File: src/rtl/wb_pipe_stage.sv
// SPARC writeback: decodes op/op2/op3, formats load data, splits LDD into two writes.
// Latency 1 (registered outputs); ready drops for the one LDD_HI cycle and while reset is high.
module wb_pipe_stage #(
    parameter int DATA_W  = 32,
    parameter int RADDR_W = 5,
    parameter int CNT_W   = 32
) (
    input  logic                clk,
    input  logic                reset,
    input  logic                WB_valid_in,
    output logic                WB_ready_out,
    input  logic [2*DATA_W-1:0] WB_alures_in,
    input  logic [2*DATA_W-1:0] WB_load_data_in,
    input  logic [RADDR_W-1:0]  WB_regD_in,
    input  logic [1:0]          WB_op_in,
    input  logic [2:0]          WB_op2_in,
    input  logic [5:0]          WB_op3_in,
    output logic                WB_reg_en,
    output logic [RADDR_W-1:0]  WB_regD_out,
    output logic [DATA_W-1:0]   WB_data_out,
    output logic [CNT_W-1:0]    WB_retired_out
);

    typedef enum logic {S_IDLE, S_LDD_HI} state_t;

    state_t              state_q, state_d;
    logic                reg_en_q, reg_en_d;
    logic [RADDR_W-1:0]  regd_q, regd_d;
    logic [DATA_W-1:0]   data_q, data_d;
    logic [RADDR_W-1:0]  odd_addr_q, odd_addr_d;
    logic [DATA_W-1:0]   odd_data_q, odd_data_d;
    logic [CNT_W-1:0]    retired_q, retired_d;

    logic                accept;
    logic                dec_wr;
    logic                dec_ldd;
    logic [RADDR_W-1:0]  dec_addr;
    logic [DATA_W-1:0]   dec_data;
    logic [DATA_W-1:0]   alu_lo;
    logic [DATA_W-1:0]   ld_lo;
    logic [DATA_W-1:0]   ld_hi;

    assign alu_lo = WB_alures_in[DATA_W-1:0];
    assign ld_lo  = WB_load_data_in[DATA_W-1:0];
    assign ld_hi  = WB_load_data_in[2*DATA_W-1:DATA_W];
    assign accept = WB_valid_in && WB_ready_out;

    always_ff @(posedge clk) begin
        if (reset) begin
            state_q <= S_IDLE;
        end else begin
            state_q <= state_d;
        end
    end

    always_comb begin
        state_d = state_q;
        case (state_q)
            S_IDLE:   if (accept && dec_ldd) state_d = S_LDD_HI;
            S_LDD_HI: state_d = S_IDLE;
            default:  state_d = S_IDLE;
        endcase
    end

    always_comb begin
        WB_ready_out = (state_q == S_IDLE) && !reset;
    end

    always_comb begin
        dec_wr   = 1'b0;
        dec_ldd  = 1'b0;
        dec_addr = WB_regD_in;
        dec_data = alu_lo;
        case (WB_op_in)
            2'b00: dec_wr = (WB_op2_in == 3'b100);
            2'b01: begin
                dec_wr   = 1'b1;
                dec_addr = RADDR_W'(15);
            end
            2'b10: dec_wr = !(WB_op3_in >= 6'h30 && WB_op3_in <= 6'h33);
            default: begin
                case (WB_op3_in)
                    6'h00: begin dec_wr = 1'b1; dec_data = ld_lo; end
                    6'h01: begin dec_wr = 1'b1; dec_data = {{(DATA_W-8){1'b0}}, ld_lo[7:0]}; end
                    6'h02: begin dec_wr = 1'b1; dec_data = {{(DATA_W-16){1'b0}}, ld_lo[15:0]}; end
                    6'h09: begin dec_wr = 1'b1; dec_data = {{(DATA_W-8){ld_lo[7]}}, ld_lo[7:0]}; end
                    6'h0A: begin dec_wr = 1'b1; dec_data = {{(DATA_W-16){ld_lo[15]}}, ld_lo[15:0]}; end
                    6'h03: begin
                        dec_wr   = 1'b1;
                        dec_ldd  = 1'b1;
                        dec_addr = {WB_regD_in[RADDR_W-1:1], 1'b0};
                        dec_data = ld_hi;
                    end
                    default: dec_wr = 1'b0;
                endcase
            end
        endcase
    end

    // Outputs clear every cycle nothing retires; r0 keeps address/data but drops the enable.
    always_comb begin
        reg_en_d   = 1'b0;
        regd_d     = '0;
        data_d     = '0;
        odd_addr_d = odd_addr_q;
        odd_data_d = odd_data_q;
        retired_d  = retired_q;
        if (state_q == S_LDD_HI) begin
            reg_en_d = (odd_addr_q != '0);
            regd_d   = odd_addr_q;
            data_d   = odd_data_q;
        end else if (accept) begin
            retired_d = retired_q + {{(CNT_W-1){1'b0}}, 1'b1};
            if (dec_wr) begin
                reg_en_d = (dec_addr != '0);
                regd_d   = dec_addr;
                data_d   = dec_data;
            end
            if (dec_ldd) begin
                odd_addr_d = {WB_regD_in[RADDR_W-1:1], 1'b1};
                odd_data_d = ld_lo;
            end
        end
    end

    always_ff @(posedge clk) begin
        if (reset) begin
            reg_en_q   <= 1'b0;
            regd_q     <= '0;
            data_q     <= '0;
            odd_addr_q <= '0;
            odd_data_q <= '0;
            retired_q  <= '0;
        end else begin
            reg_en_q   <= reg_en_d;
            regd_q     <= regd_d;
            data_q     <= data_d;
            odd_addr_q <= odd_addr_d;
            odd_data_q <= odd_data_d;
            retired_q  <= retired_d;
        end
    end

    assign WB_reg_en      = reg_en_q;
    assign WB_regD_out    = regd_q;
    assign WB_data_out    = data_q;
    assign WB_retired_out = retired_q;

endmodule

File: config.mk
export PLATFORM = ihp-sg13g2
export DESIGN_NAME = wb_pipe_stage
export DESIGN_NICKNAME = d
export VERILOG_FILES = /design/src/rtl/wb_pipe_stage.sv
export SDC_FILE = /design/constraint.sdc
export NUM_CORES = 1
export LEC_CHECK = 0
export ABC_CLOCK_PERIOD_IN_PS = 2610
export BUFFER_PORTS_ARGS = -buffer_cell sg13g2_buf_2
export CAP_MARGIN = 20
export CORE_MARGIN = 25
export CORE_UTILIZATION = 50
export CTS_BUF_LIST = sg13g2_buf_8
export CTS_CLUSTER_SIZE = 4
export DETAILED_ROUTE_END_ITERATION = 16
export PLACE_DENSITY = 0.86
export SLEW_MARGIN = 20
export SYNTH_ARGS = -nofsm -noshare
export SYNTH_HDL_FRONTEND = slang
export SYNTH_SLANG_ARGS = --single-unit
File: constraint.sdc
create_clock -name clk -period 2.61 [get_ports clk]
set_input_delay 0.261 -clock clk [delete_from_list [all_inputs] [get_ports clk]]
set_output_delay 0.261 -clock clk [all_outputs]
set_load 0.03 [all_outputs]
==> run summary, run 1 <==
In the finished design, the share of the clock period the worst path needs comes to 66.9%. After clock tree synthesis, the clock-pin slew on the worst setup and hold paths is 0.03 ns. The max-slew violation total from the final report is 0.

The flow ran to the end, but the final reports show violations. In this run the static leakage power is 494 nW. The tools report the worst-case vdd ir drop as 0.00481 V. The count of hold-fix buffers inserted at cts is 0, and the global placement routability congestion is 0.572. The layout cell share with drive strength beyond 1 works out to 22.1%. Averaged over all synthesized cells, the footprint is 16.1 um^2.

For flop-to-flop paths, the worst setup slack is 0.86 ns. Clock tree synthesis found a total of 108 sinks. The run gives 0 as the count of final setup violators.

Synthesis inferred 108 register bits. Start point of the worst hold path: reset. In this run the vertical extent of the chip is 193 um. The HPWL after detailed placement was 20,200 um.

The worst register-to-register path ends at WB_retired_out[29]$_SDFFE_PP0P_. After detailed routing, the number of remaining DRC violations is 0. The tools report the hold path endpoint as WB_retired_out[8]$_SDFFE_PP0P_. The largest driver fanout on the critical path was 8; the violation count after the first detailed-routing iteration was 332. The clock period could shrink to 1.75 ns. Dividing the detail-routed via count by the number of cells gives 5.53. The count of endpoints failing hold in the final timing report was 0.

The total overflow left after global routing is 0. The first global-routing pass estimated 37,000 um of wire. TritonCTS built the clock tree.

Fill cells in the final layout number 1,033. The number of global-route vias before repair came out at 5,309. Derived from the worst setup path, the maximum achievable clock frequency is 573 MHz.

Endpoint class of the critical path: a flop. The maximum level of the CTS H-tree was 4; the x dimension of the die was 193 um. The number of buffers inserted during clock tree synthesis was 17; the full die area was 0.0372 mm^2.

Sort of element at the start of the critical path: a flop. The repair_antennas step left the layout with diodes totalling 0. The startpoint of the worst register-to-register path is WB_retired_out[2]$_SDFFE_PP0P_. The vias after detailed routing was 5,251. The number of optimization iterations in the first detailed-route pass is 4, and the quantity of I/O buffers inserted on ports is 185. Tap cell instance count: 0. Across every metal layer, demand over resource in global routing totals 8.88%.

The transition at the pin with the smallest max-transition slack is 0.624 ns, and the length in cells of the worst reg-to-reg path is 7. The critical path data arrival time came out at 1.86 ns. Sequential elements use 51.8% of the synthesized area. Cell area after synthesis: 0.0102 mm^2.

The area used by sequential logic in the layout is 0.00529 mm^2, and the area overhead of the layout relative to synthesis is 26.8%. The library cells used most frequently in the layout, excluding fill and tap cells, are 186 x buf_2, 134 x nand2_1, 108 x dfrbpq_1, 108 x tiehi. The final reports fail on max-fanout violations. Buffers added to address setup during post-CTS repair amount to 0. The core region area was 0.0199 mm^2.

The dominant register cell in the synthesized netlist was dfrbpq_1. The detail route stage leaves a number of antenna-violating nets equal to 0. Most common cell after layout, fill and taps aside: buf_2. During I/O placement, the number of pins put on the boundary was 218. For the detailed-route wire length, the log shows 24,800 um. The longest clock path from root to sink contains 2 buffers.

For the worst-skew pair, the clock arrives at the later sink with an insertion delay of 0.23 ns. The number of antenna violations at the first check in global routing was 0. Max-cap violations in this run came to 0. For the worst setup path, the data required time is 2.72 ns.

Entering global routing, the biggest net connects 17 pins. The run gives 1 as the warning count from the yosys run. The kind of critical path is reg2reg.

On the final layout, the worst clock skew is 0.00422 ns. The tools report the number of distinct library cells after synthesis as 36. Worst setup path startpoint: WB_retired_out[2]$_SDFFE_PP0P_. The areal power density over the cells was 259 mW/mm^2; the net count reported at finish was 1,095. For the initial cell density of the core, the log shows 51.4%. The worst hold path passes through 2 cells. The run gives 75.1% as the worst max-slew margin expressed relative to the limit.

Dividing the detail-routed wire length by the instance count gives 26.1 um. CTS placed an instance of buf_8 at the clock tree root. Once routing completed, OpenROAD measured the worst setup slack at 0.864 ns. The number of max-fanout violations in the final report is 1.

In this run, post-CTS repair resized a total of 0 instances. The worst hold path belongs to the class in2reg. For the multi-input combinational cell area, the log shows 0.00427 mm^2. The run gives 37 as the number of cell rows.

The cell count after synthesis came out at 634. Adding up every negative setup slack in the final design gives 0 ns. Setup repair after global routing left no endpoint under its margin. Timing analysis after detailed placement gives a worst setup slack of 0.687 ns.
==> metal layers <==
layer | wire length, um | GRT usage (%) | up-vias
Metal1 | - | - | 2796
Metal2 | 13400 | 22.9 | 2336
Metal3 | 10800 | 13.7 | 119
Metal4 | 651 | 0 | 0
Metal5 | 0 | 0 | -
==> cells in the mapped netlist (7+ instances only) <==
| cell | count | share of area, % |
|---|---|---|
| a21oi_1 | 53 | 4.7 |
| a221oi_1 | 17 | 2.4 |
| a22oi_1 | 40 | 4.2 |
| buf_1 | 25 | 1.8 |
| buf_2 | 15 | 1.3 |
| dfrbpq_1 | 108 | 52 |
| inv_1 | 22 | 1.2 |
| mux2_1 | 12 | 2.1 |
| nand2_1 | 134 | 9.5 |
| nand3_1 | 10 | 0.89 |
| nand4_1 | 9 | 0.96 |
| nor2_1 | 43 | 3.1 |
| nor2b_1 | 16 | 1.4 |
| nor3_1 | 10 | 0.89 |
| nor4_1 | 7 | 0.75 |
| o21ai_1 | 47 | 4.2 |
| or3_1 | 9 | 1.1 |
| xnor2_1 | 7 | 0.99 |
==> registers in the layout, summed over array words and instances (netlist names) <==
register	flops
WB_retired_out	32
state_q	1
WB_regD_out	5
odd_data_q	32
odd_addr_q	5
WB_data_out	32
WB_reg_en	1
==> power breakdown <==
group | switching (mW) | internal [mW]
logic | 0.128 | 0.0873
registers | 0.00443 | 2.26
clock network | 0.399 | 0.480
total | 0.531 | 2.83
==> worst max-delay path by stage <==
stage                                            to  slack, ns  depth (start not counted)
floorplan                 WB_data_out[4]$_SDFF_PP0_       1.26                         10
global placement        odd_data_q[31]$_SDFFE_PP0P_       0.75                          9
detailed placement      odd_data_q[31]$_SDFFE_PP0P_       0.69                          9
CTS                 WB_retired_out[29]$_SDFFE_PP0P_       0.89                          7
global route        WB_retired_out[29]$_SDFFE_PP0P_       0.72                          7
finish              WB_retired_out[29]$_SDFFE_PP0P_       0.86                          7
==> final cells by class <==
cell class                 count  area share, %
clock buffer                  17           3.09
multi-input combinational    452           32.9
tie                          108           6.05
timing repair buffer         239           16.0
sequential                   108           40.8
clock inverter                 4          0.168
inverter                      22          0.924
==> critical path: stages, from the launching register on <==
cell and delay [ns]:
dfrbpq_1 0.23, nand3_1 0.14, nor4_2 0.19, nand4_1 0.41
buf_2 0.22, buf_1 0.10, nor3_1 0.14, mux2_1 0.19
==> logic make-up (layout without fill, tap and decap cells) <==
family / Yosys count / after routing / share of synthesized area (%)
AND/OR/NAND/NOR: 268 / 268 / 22.0
AO/OA/AOI/OAI: 160 / 160 / 15.9
flip-flops: 108 / 108 / 51.8
buffers and inverters: 73 / 282 / 6.41
XOR/XNOR: 12 / 12 / 1.70
multiplexers: 12 / 12 / 2.13
other: 1 / 108 / 0.0710
==> metrics by stage <==
| step | cell area, um^2 | std cells | utilization (%) | total power, mW | hold WS, ns |
|---|---|---|---|---|---|
| final | 13000 | 950 | 65.2 | 3.36 | 0.209 |
| after CTS | 13000 | 950 | 65.2 | 3.38 | 0.198 |
| after global routing | 13000 | 950 | 65.2 | 3.46 | 0.187 |
| after global placement | 12500 | 929 | 63.1 | 2.50 | 0.269 |
| after detailed placement | 12500 | 929 | 63.1 | 2.50 | 0.276 |
| after floorplan | 11000 | 741 | - | 2.40 | 0.263 |
Power figures use the tool's default switching activity.
==> inputs of run 2 (changes only) <==
--- a/config.mk
+++ b/config.mk
@@ -5,7 +5,7 @@
 export SDC_FILE = /design/constraint.sdc
 export NUM_CORES = 1
 export LEC_CHECK = 0
-export ABC_CLOCK_PERIOD_IN_PS = 2610
+export ABC_CLOCK_PERIOD_IN_PS = 1700
 export BUFFER_PORTS_ARGS = -buffer_cell sg13g2_buf_2
 export CAP_MARGIN = 20
 export CORE_MARGIN = 25
==> constraint.sdc (replaced) <==
create_clock -name clk -period 1.7 [get_ports clk]
set_input_delay 0.17 -clock clk [delete_from_list [all_inputs] [get_ports clk]]
set_output_delay 0.17 -clock clk [all_outputs]
set_load 0.03 [all_outputs]
==> run 2 against run 1 <==
The run still ends with max-fanout violations unresolved. Register-to-register slack worse by 0.67 ns. Final cell count rose by 1.3%. Cell area grew 0.77%. Combinational power is 53% higher. Non-clock buffer count up 12. Clock power rose by 52%. Critical path depth unchanged. Critical path type unchanged. Critical endpoint is now WB_retired_out[26]$_SDFFE_PP0P_. Largest power group unchanged.
==> run summary, run 2 (same netlist as run 1, synthesis figures left out) <==
Global routing used 0% of the available Metal4 tracks. The run finished, with violations left. The slowest stage of the critical path belongs to the cell dfrbpq_1. The count of endpoints failing hold in the final timing report is 0. The run gives 0.23 ns as the insertion delay of the later-clocked pin in the worst-skew pair. In the layout the commonest cells are 193 x buf_2, 134 x nand2_1, 108 x dfrbpq_1, 108 x tiehi, 58 x buf_1. After detailed routing, the total wire length is 24,300 um. For this run, the slowest stage of the critical path takes 0.23 ns. Walking the worst path, the cells encountered are nand3_1 > nor4_2 > nand4_1 > buf_2 > buf_2 > nor4_1 > mux2_1.

The global routing usage on Metal3 is 13.6%, and the maximum level of the CTS H-tree is 4. The run gives 5,376 as the number of global-route vias before repair. The run gives 20,400 um as the HPWL after detailed placement. Once the clock tree was built, the setup fixing pass inserted 0 buffers. Data on the critical path is required at its endpoint by 1.82 ns. Net switching is 15.5% of the power.

Detailed routing placed a total of 680 um of wire on Metal4. The family with the most delay on the worst path was simple AND/OR/NAND/NOR gates. After clock tree synthesis, the repair step resized 0 gates. Entering global routing, the biggest net connects 17 pins. The tools report the number of max-fanout violations in the final report as 1. Timing would allow up to 662 MHz. The critical path starts at WB_retired_out[2]$_SDFFE_PP0P_. In this run, post-CTS hold repair placed 0 buffers.

The average wire per cell in the routed design was 25.2 um. Dividing total power by cell area gives a power density of 394 mW/mm^2. The leakage power is 489 nW. By startpoint and endpoint, the worst setup path is classified as reg2reg.

The tree is rooted in a buf_8. The sort of element at the start of the critical path was a flop. Largest driver fanout on the critical path: 8. Most common cell type on the critical path: buf_2. The number of antenna violations at the first check in global routing is 0, and the routed wire length on Metal3 is 10,600 um. The total inserted antenna cells came out at 0. TritonCTS built the clock tree. The ratio of routed vias to standard cells was 5.47; the leftover overflow at the end of global routing was 0. Metal2 track demand over resource in global routing: 22.4%. Across all register-to-register paths, the minimum setup slack is 0.19 ns. The final clock period utilization by the worst path was 88.8%; the net count reported at finish was 1,107. VDD sags by at most 0.00266 V. The layout cell share with drive strength beyond 1 is 22.6%, and the number of buffers inserted during clock tree synthesis is 17. The number of cell rows is 37. Most common cell after layout, fill and taps aside: buf_2.

The tools report the global placement routability congestion as 0.581. Global routing consumed, over all layers together, 8.76% of the routing resources. The worst hold path begins at WB_load_data_in[0]. Setup repair after global routing left no endpoint under its margin.

The final period demand of the worst path works out to 1.51 ns. The die is 193 um wide. Relative to the synthesized area, the layout overhead comes to 27.7%. The die is 193 um tall.

The clock passes through at most 2 buffers. Once detail routing completed, the nets flagged for antenna violations numbered 0. The total negative setup slack was 0 ns; the core region area was 0.0199 mm^2. Final hold analysis gives a worst-case slack of 0.125 ns. 218 I/O pins were placed. In this run the worst hold path is classified as in2reg. Clock tree synthesis found a total of 108 sinks. The pre-antenna-repair detailed-routing pass consisted of 5 iterations. Quantity of I/O buffers inserted on ports: 185. The run gives 67.6% as the fraction of power consumed by sequential logic. For the final setup skew, the log shows 0.00304 ns. Setup violations remaining at the end of the flow were counted as 0. The number of design rule violations left after detail routing was 0.

The logs give 5,261 for the vias after detailed routing and 51.4% for the initial cell density of the core. Combinational logic burns 6.4% of the power. The filler cells instantiated in the layout total 1,022. The transition at the pin with the smallest max-transition slack works out to 0.395 ns. The checks that failed: max-fanout violations. STA classifies the critical path endpoint as a flop. The flow inserted 0 tap cells. The run gives 0 as the max-slew violation total from the final report. The total internal power is 4.35 mW, and the number of buffer and inverter instances along the worst setup path is 2. For the violation count after the first detailed-routing iteration, the log shows 451. The completed layout was analyzed and its total power is 5.14 mW. The analysis attributes to net switching a power of 0.799 mW. The detailed router put a total of 13,000 um of wire on Metal2.

The count of max-cap constraint violations was 0. Most used routing layer in global routing: Metal2. The critical path data arrival time was 1.63 ns. After clock tree synthesis, the clock-pin slew on the worst setup and hold paths is 0.03 ns. The first global-routing pass estimated 36,500 um of wire.

The full die area was 0.0372 mm^2. The clock network fraction of design power is 26.0%, and the worst max-slew margin expressed relative to the limit is 84.2%. The startpoint of the worst register-to-register path is WB_retired_out[2]$_SDFFE_PP0P_.
## run 2: metal layers
metal	share of wire, %	vias to the layer above
Metal1	-	2814
Metal2	54	2322
Metal3	43	123
Metal4	2.8	2
Metal5	0.20	-
## run 2: metrics by stage
stage	area (um^2)	cells	setup slack, ns	utilization [%]
global placement	12600	941	0.259	63.6
CTS	13100	962	0.204	65.7
global route	13100	962	0.0855	65.7
detailed placement	12600	941	0.215	63.6
floorplan	11000	741	0.351	-
finish	13100	962	0.190	65.7
## run 2: worst paths after layout
| check | endpoint | cells after the start |
|---|---|---|
| hold / removal | odd_data_q[0]$_SDFFE_PP0P_ | 3 |
| hold reg to reg | WB_data_out[20]$_SDFF_PP0_ | 2 |
| setup / recovery | WB_retired_out[26]$_SDFFE_PP0P_ | 7 |
| setup reg to reg | WB_retired_out[26]$_SDFFE_PP0P_ | 7 |
## run 2: worst register-to-register path, stage delays in order, from the launching register on
cell and delay (ns):
dfrbpq_1 0.23, nand3_1 0.17, nor4_2 0.21, nand4_1 0.16
buf_2 0.15, buf_2 0.11, nor4_1 0.17, mux2_1 0.19
## run 2: final cells by class
type                            count  area, um^2  area share (%)
Inverter                           22         120           0.917
Tie cell                          108         784            6.00
Timing Repair Buffer              251        2170            16.6
Multi-Input combinational cell    452        4270            32.7
Clock buffer                       17         401            3.07
Sequential cell                   108        5290            40.5
Clock inverter                      4        21.8           0.167
## run 2: power by group through the flow
stage | clock network, mW | logic, mW | registers (mW)
final | 1.34 | 0.330 | 3.48
after floorplan | 0 | 0.147 | 3.54
after detailed placement | 0 | 0.324 | 3.51
after global placement | 0 | 0.319 | 3.51
after CTS | 1.36 | 0.325 | 3.48
after global routing | 1.44 | 0.365 | 3.48
==> inputs of run 3 (changes only) <==
--- a/config.mk
+++ b/config.mk
@@ -9,11 +9,11 @@
 export BUFFER_PORTS_ARGS = -buffer_cell sg13g2_buf_2
 export CAP_MARGIN = 20
 export CORE_MARGIN = 25
-export CORE_UTILIZATION = 50
+export CORE_UTILIZATION = 52
 export CTS_BUF_LIST = sg13g2_buf_8
 export CTS_CLUSTER_SIZE = 4
 export DETAILED_ROUTE_END_ITERATION = 16
-export PLACE_DENSITY = 0.86
+export PLACE_DENSITY = 0.89
 export SLEW_MARGIN = 20
 export SYNTH_ARGS = -nofsm -noshare
 export SYNTH_HDL_FRONTEND = slang
==> run 3 against run 2 <==
Maximum frequency decreased by 3.4%. The flow still finishes with violations (max-fanout violations). Register-to-register slack got worse by 0.05 ns. Critical path depth unchanged. Sequential power about the same. Sequential share of layout area increased by 0.14 points. Worst setup slack got worse by 0.053 ns. First-iteration DRC count decreased by 18%. Core utilization increased by 2.8 points. Clock power about the same. Final cell count decreased by 0.52%. Critical path type unchanged.
==> run summary, run 3 (same netlist as run 1, synthesis figures left out) <==
Routability-driven placement finished with a final weighted congestion of 0.597. The number of antenna violations at the first check in global routing is 0. In the final layout, the share of cells above drive strength 1 is 22.3%. Combinational logic is responsible for 6.4% of the overall power. Setup violations remaining at the end of the flow were counted as 0. Summed over all nets, the switching power comes to 0.792 mW. The x dimension of the die was 190 um. Areal power density over the cells: 395 mW/mm^2. The tools report the endpoint class of the critical path as a flop. Clock tree synthesis found a total of 108 sinks.

The worst min-delay path class was in2reg. The clock network fraction of design power is 25.9%. The logs give 0 for the max-slew violation total from the final report and 0.00419 ns for the final setup skew.

Of the available clock period, the critical path in the final layout requires 91.9%. Max-cap violations in this run came to 0. The number of buffers inserted during clock tree synthesis is 17. The critical path data arrival time is 1.67 ns. The analysis attributes to cell leakage a power of 444 nW. Once the floorplan was initialized, standard cells occupied 53.8% of the core.

The sort of element at the start of the critical path is a flop. The tree is rooted in a buf_8. The number of max-fanout violations in the final report was 1; the clock transition at the registers of the reported paths was 0.03 ns. After clock tree synthesis, the setup repair step added 0 buffers. The run finished, with violations left. The kind of critical path was reg2reg. The final layout contains routed wiring with a total length of 24,300 um. The maximum level of the CTS H-tree was 4; the insertion delay of the later-clocked pin in the worst-skew pair was 0.23 ns. Number of buffers between clock root and the deepest sink: 2. Setup repair after global routing left no endpoint under its margin. Cells fill 68.5% of the core in the end.

Including well taps, the total number of placed cells is 936. The total negative setup slack is 0 ns, and the average wire per cell in the routed design is 25.4 um. The tools report the startpoint of the worst register-to-register path as WB_retired_out[1]$_SDFFE_PP0P_. The floorplan has 36 rows.

The run gives 371 as the violation count after the first detailed-routing iteration. The critical path starts at WB_retired_out[1]$_SDFFE_PP0P_. After layout, the design draws a total of 5.14 mW. Pin placement for this block handled 218 I/O pins. The final period demand of the worst path is 1.56 ns, and the worst path required time is 1.81 ns. The number of nets with antenna violations after detailed routing was 0; the number of cells traversed by the worst hold path was 3. The run gives 5,247 as the vias after detailed routing.

The start point of the worst hold path is WB_load_data_in[12]. The switching share of total power works out to 15.4%. Entering global routing, the biggest net connects 17 pins. The logs give 20,300 um for the HPWL after detailed placement and 5 for the number of optimization iterations in the first detailed-route pass. From synthesis to final layout, the design area changed by 27.3%. The count of endpoints failing hold in the final timing report is 0. For the final non-filler cell total, the log shows 957. The worst register-to-register path has a depth of 7. Based on the critical path, the design can be clocked at up to 640 MHz.

Total inserted antenna cells: 0. Worst max-slew margin expressed relative to the limit: 84.4%. TritonCTS built the clock tree. Die height: 190 um. The transition at the pin with the smallest max-transition slack works out to 0.390 ns.

For the total internal power, the log shows 4.34 mW. Of all nets on the critical path, the largest fanout is 8. Across the VDD grid, the largest voltage drop is 0.00742 V. For the net count reported at finish, the log shows 1,102. The setup slack on the worst flop-to-flop path came out at 0.14 ns. The tools report the hold path endpoint as odd_data_q[12]$_SDFFE_PP0P_. The ratio of routed vias to standard cells was 5.48; the number of resized instances in the post-cts repair step was 0.

For this run the aggregate overflow at the end of global routing stands at 0. The checks that failed: max-fanout violations. In this run the tool buffered the top-level ports with 185 buffer cells. Count of hold-fix buffers inserted at cts: 0.

The wire length of the first global-routing pass was 36,800 um; the core region area was 0.0190 mm^2. The number of global-route vias before repair came out at 5,386. The library cell used most frequently in the layout, excluding fill and tap cells, is buf_2. The die covers 0.0362 mm^2.

The flow inserted 0 tap cells. Global routing used 8.91% of the available tracks across all layers. Leaving out fill and tap cells, the most frequent cells in the layout are 189 x buf_2, 134 x nand2_1, 108 x dfrbpq_1, 108 x tiehi, 57 x buf_1. The endpoint of the worst register-to-register path was WB_retired_out[26]$_SDFFE_PP0P_. The tools report the number of design rule violations left after detail routing as 0. For the fraction of power consumed by sequential logic, the log shows 67.7%.
run 3: area by class of cell:
cell class | count | area, um^2
inverter | 22 | 120
multi-input combinational | 452 | 4270
clock buffer | 17 | 401
fill | 930 | 5990
timing repair buffer | 246 | 2130
clock inverter | 4 | 21.8
tie | 108 | 784
sequential | 108 | 5290
run 3: routing by layer:
| layer | GRT usage (%) | routed length, um | vias to the layer above |
|---|---|---|---|
| Metal1 | - | - | 2806 |
| Metal2 | 22.4 | 12900 | 2299 |
| Metal3 | 13.8 | 10400 | 140 |
| Metal4 | 0.380 | 963 | 2 |
| Metal5 | 0 | 5 | - |
run 3: stage by stage:
| step | area [um^2] | hold slack [ns] | setup WS [ns] |
|---|---|---|---|
| 2_1_floorplan | 11000 | 0.263 | 0.351 |
| 3_3_place_gp | 12600 | 0.267 | 0.252 |
| 3_5_place_dp | 12600 | 0.274 | 0.156 |
| 4_1_cts | 13000 | 0.110 | 0.152 |
| 5_1_grt | 13000 | 0.109 | 0.0374 |
| 6_report | 13000 | 0.130 | 0.137 |
run 3: power groups by stage:
stage	Sequential, mW	Clock, mW	Combinational (mW)
after detailed placement	3.51	0	0.324
after global placement	3.51	0	0.317
after CTS	3.48	1.36	0.325
after floorplan	3.54	0	0.147
after global routing	3.48	1.45	0.363
final	3.48	1.33	0.330
run 3: worst max-delay path by stage:
stage	end	slack, ns	cells past startpoint
6_report	WB_retired_out[26]$_SDFFE_PP0P_	0.14	7
5_1_grt	WB_retired_out[26]$_SDFFE_PP0P_	0.04	7
4_1_cts	WB_retired_out[26]$_SDFFE_PP0P_	0.15	7
3_5_place_dp	WB_retired_out[26]$_SDFFE_PP0P_	0.16	7
3_3_place_gp	WB_data_out[29]$_SDFF_PP0_	0.25	7
2_1_floorplan	WB_retired_out[21]$_SDFFE_PP0P_	0.35	8
run 3: worst max-delay path, cell delays in order, from the launching register on:
cell and delay, ns:
dfrbpq_1 0.22, nand3_1 0.17, nor4_2 0.21, nand4_1 0.15, buf_1 0.15, buf_2 0.14, nor4_1 0.20, mux2_1 0.21
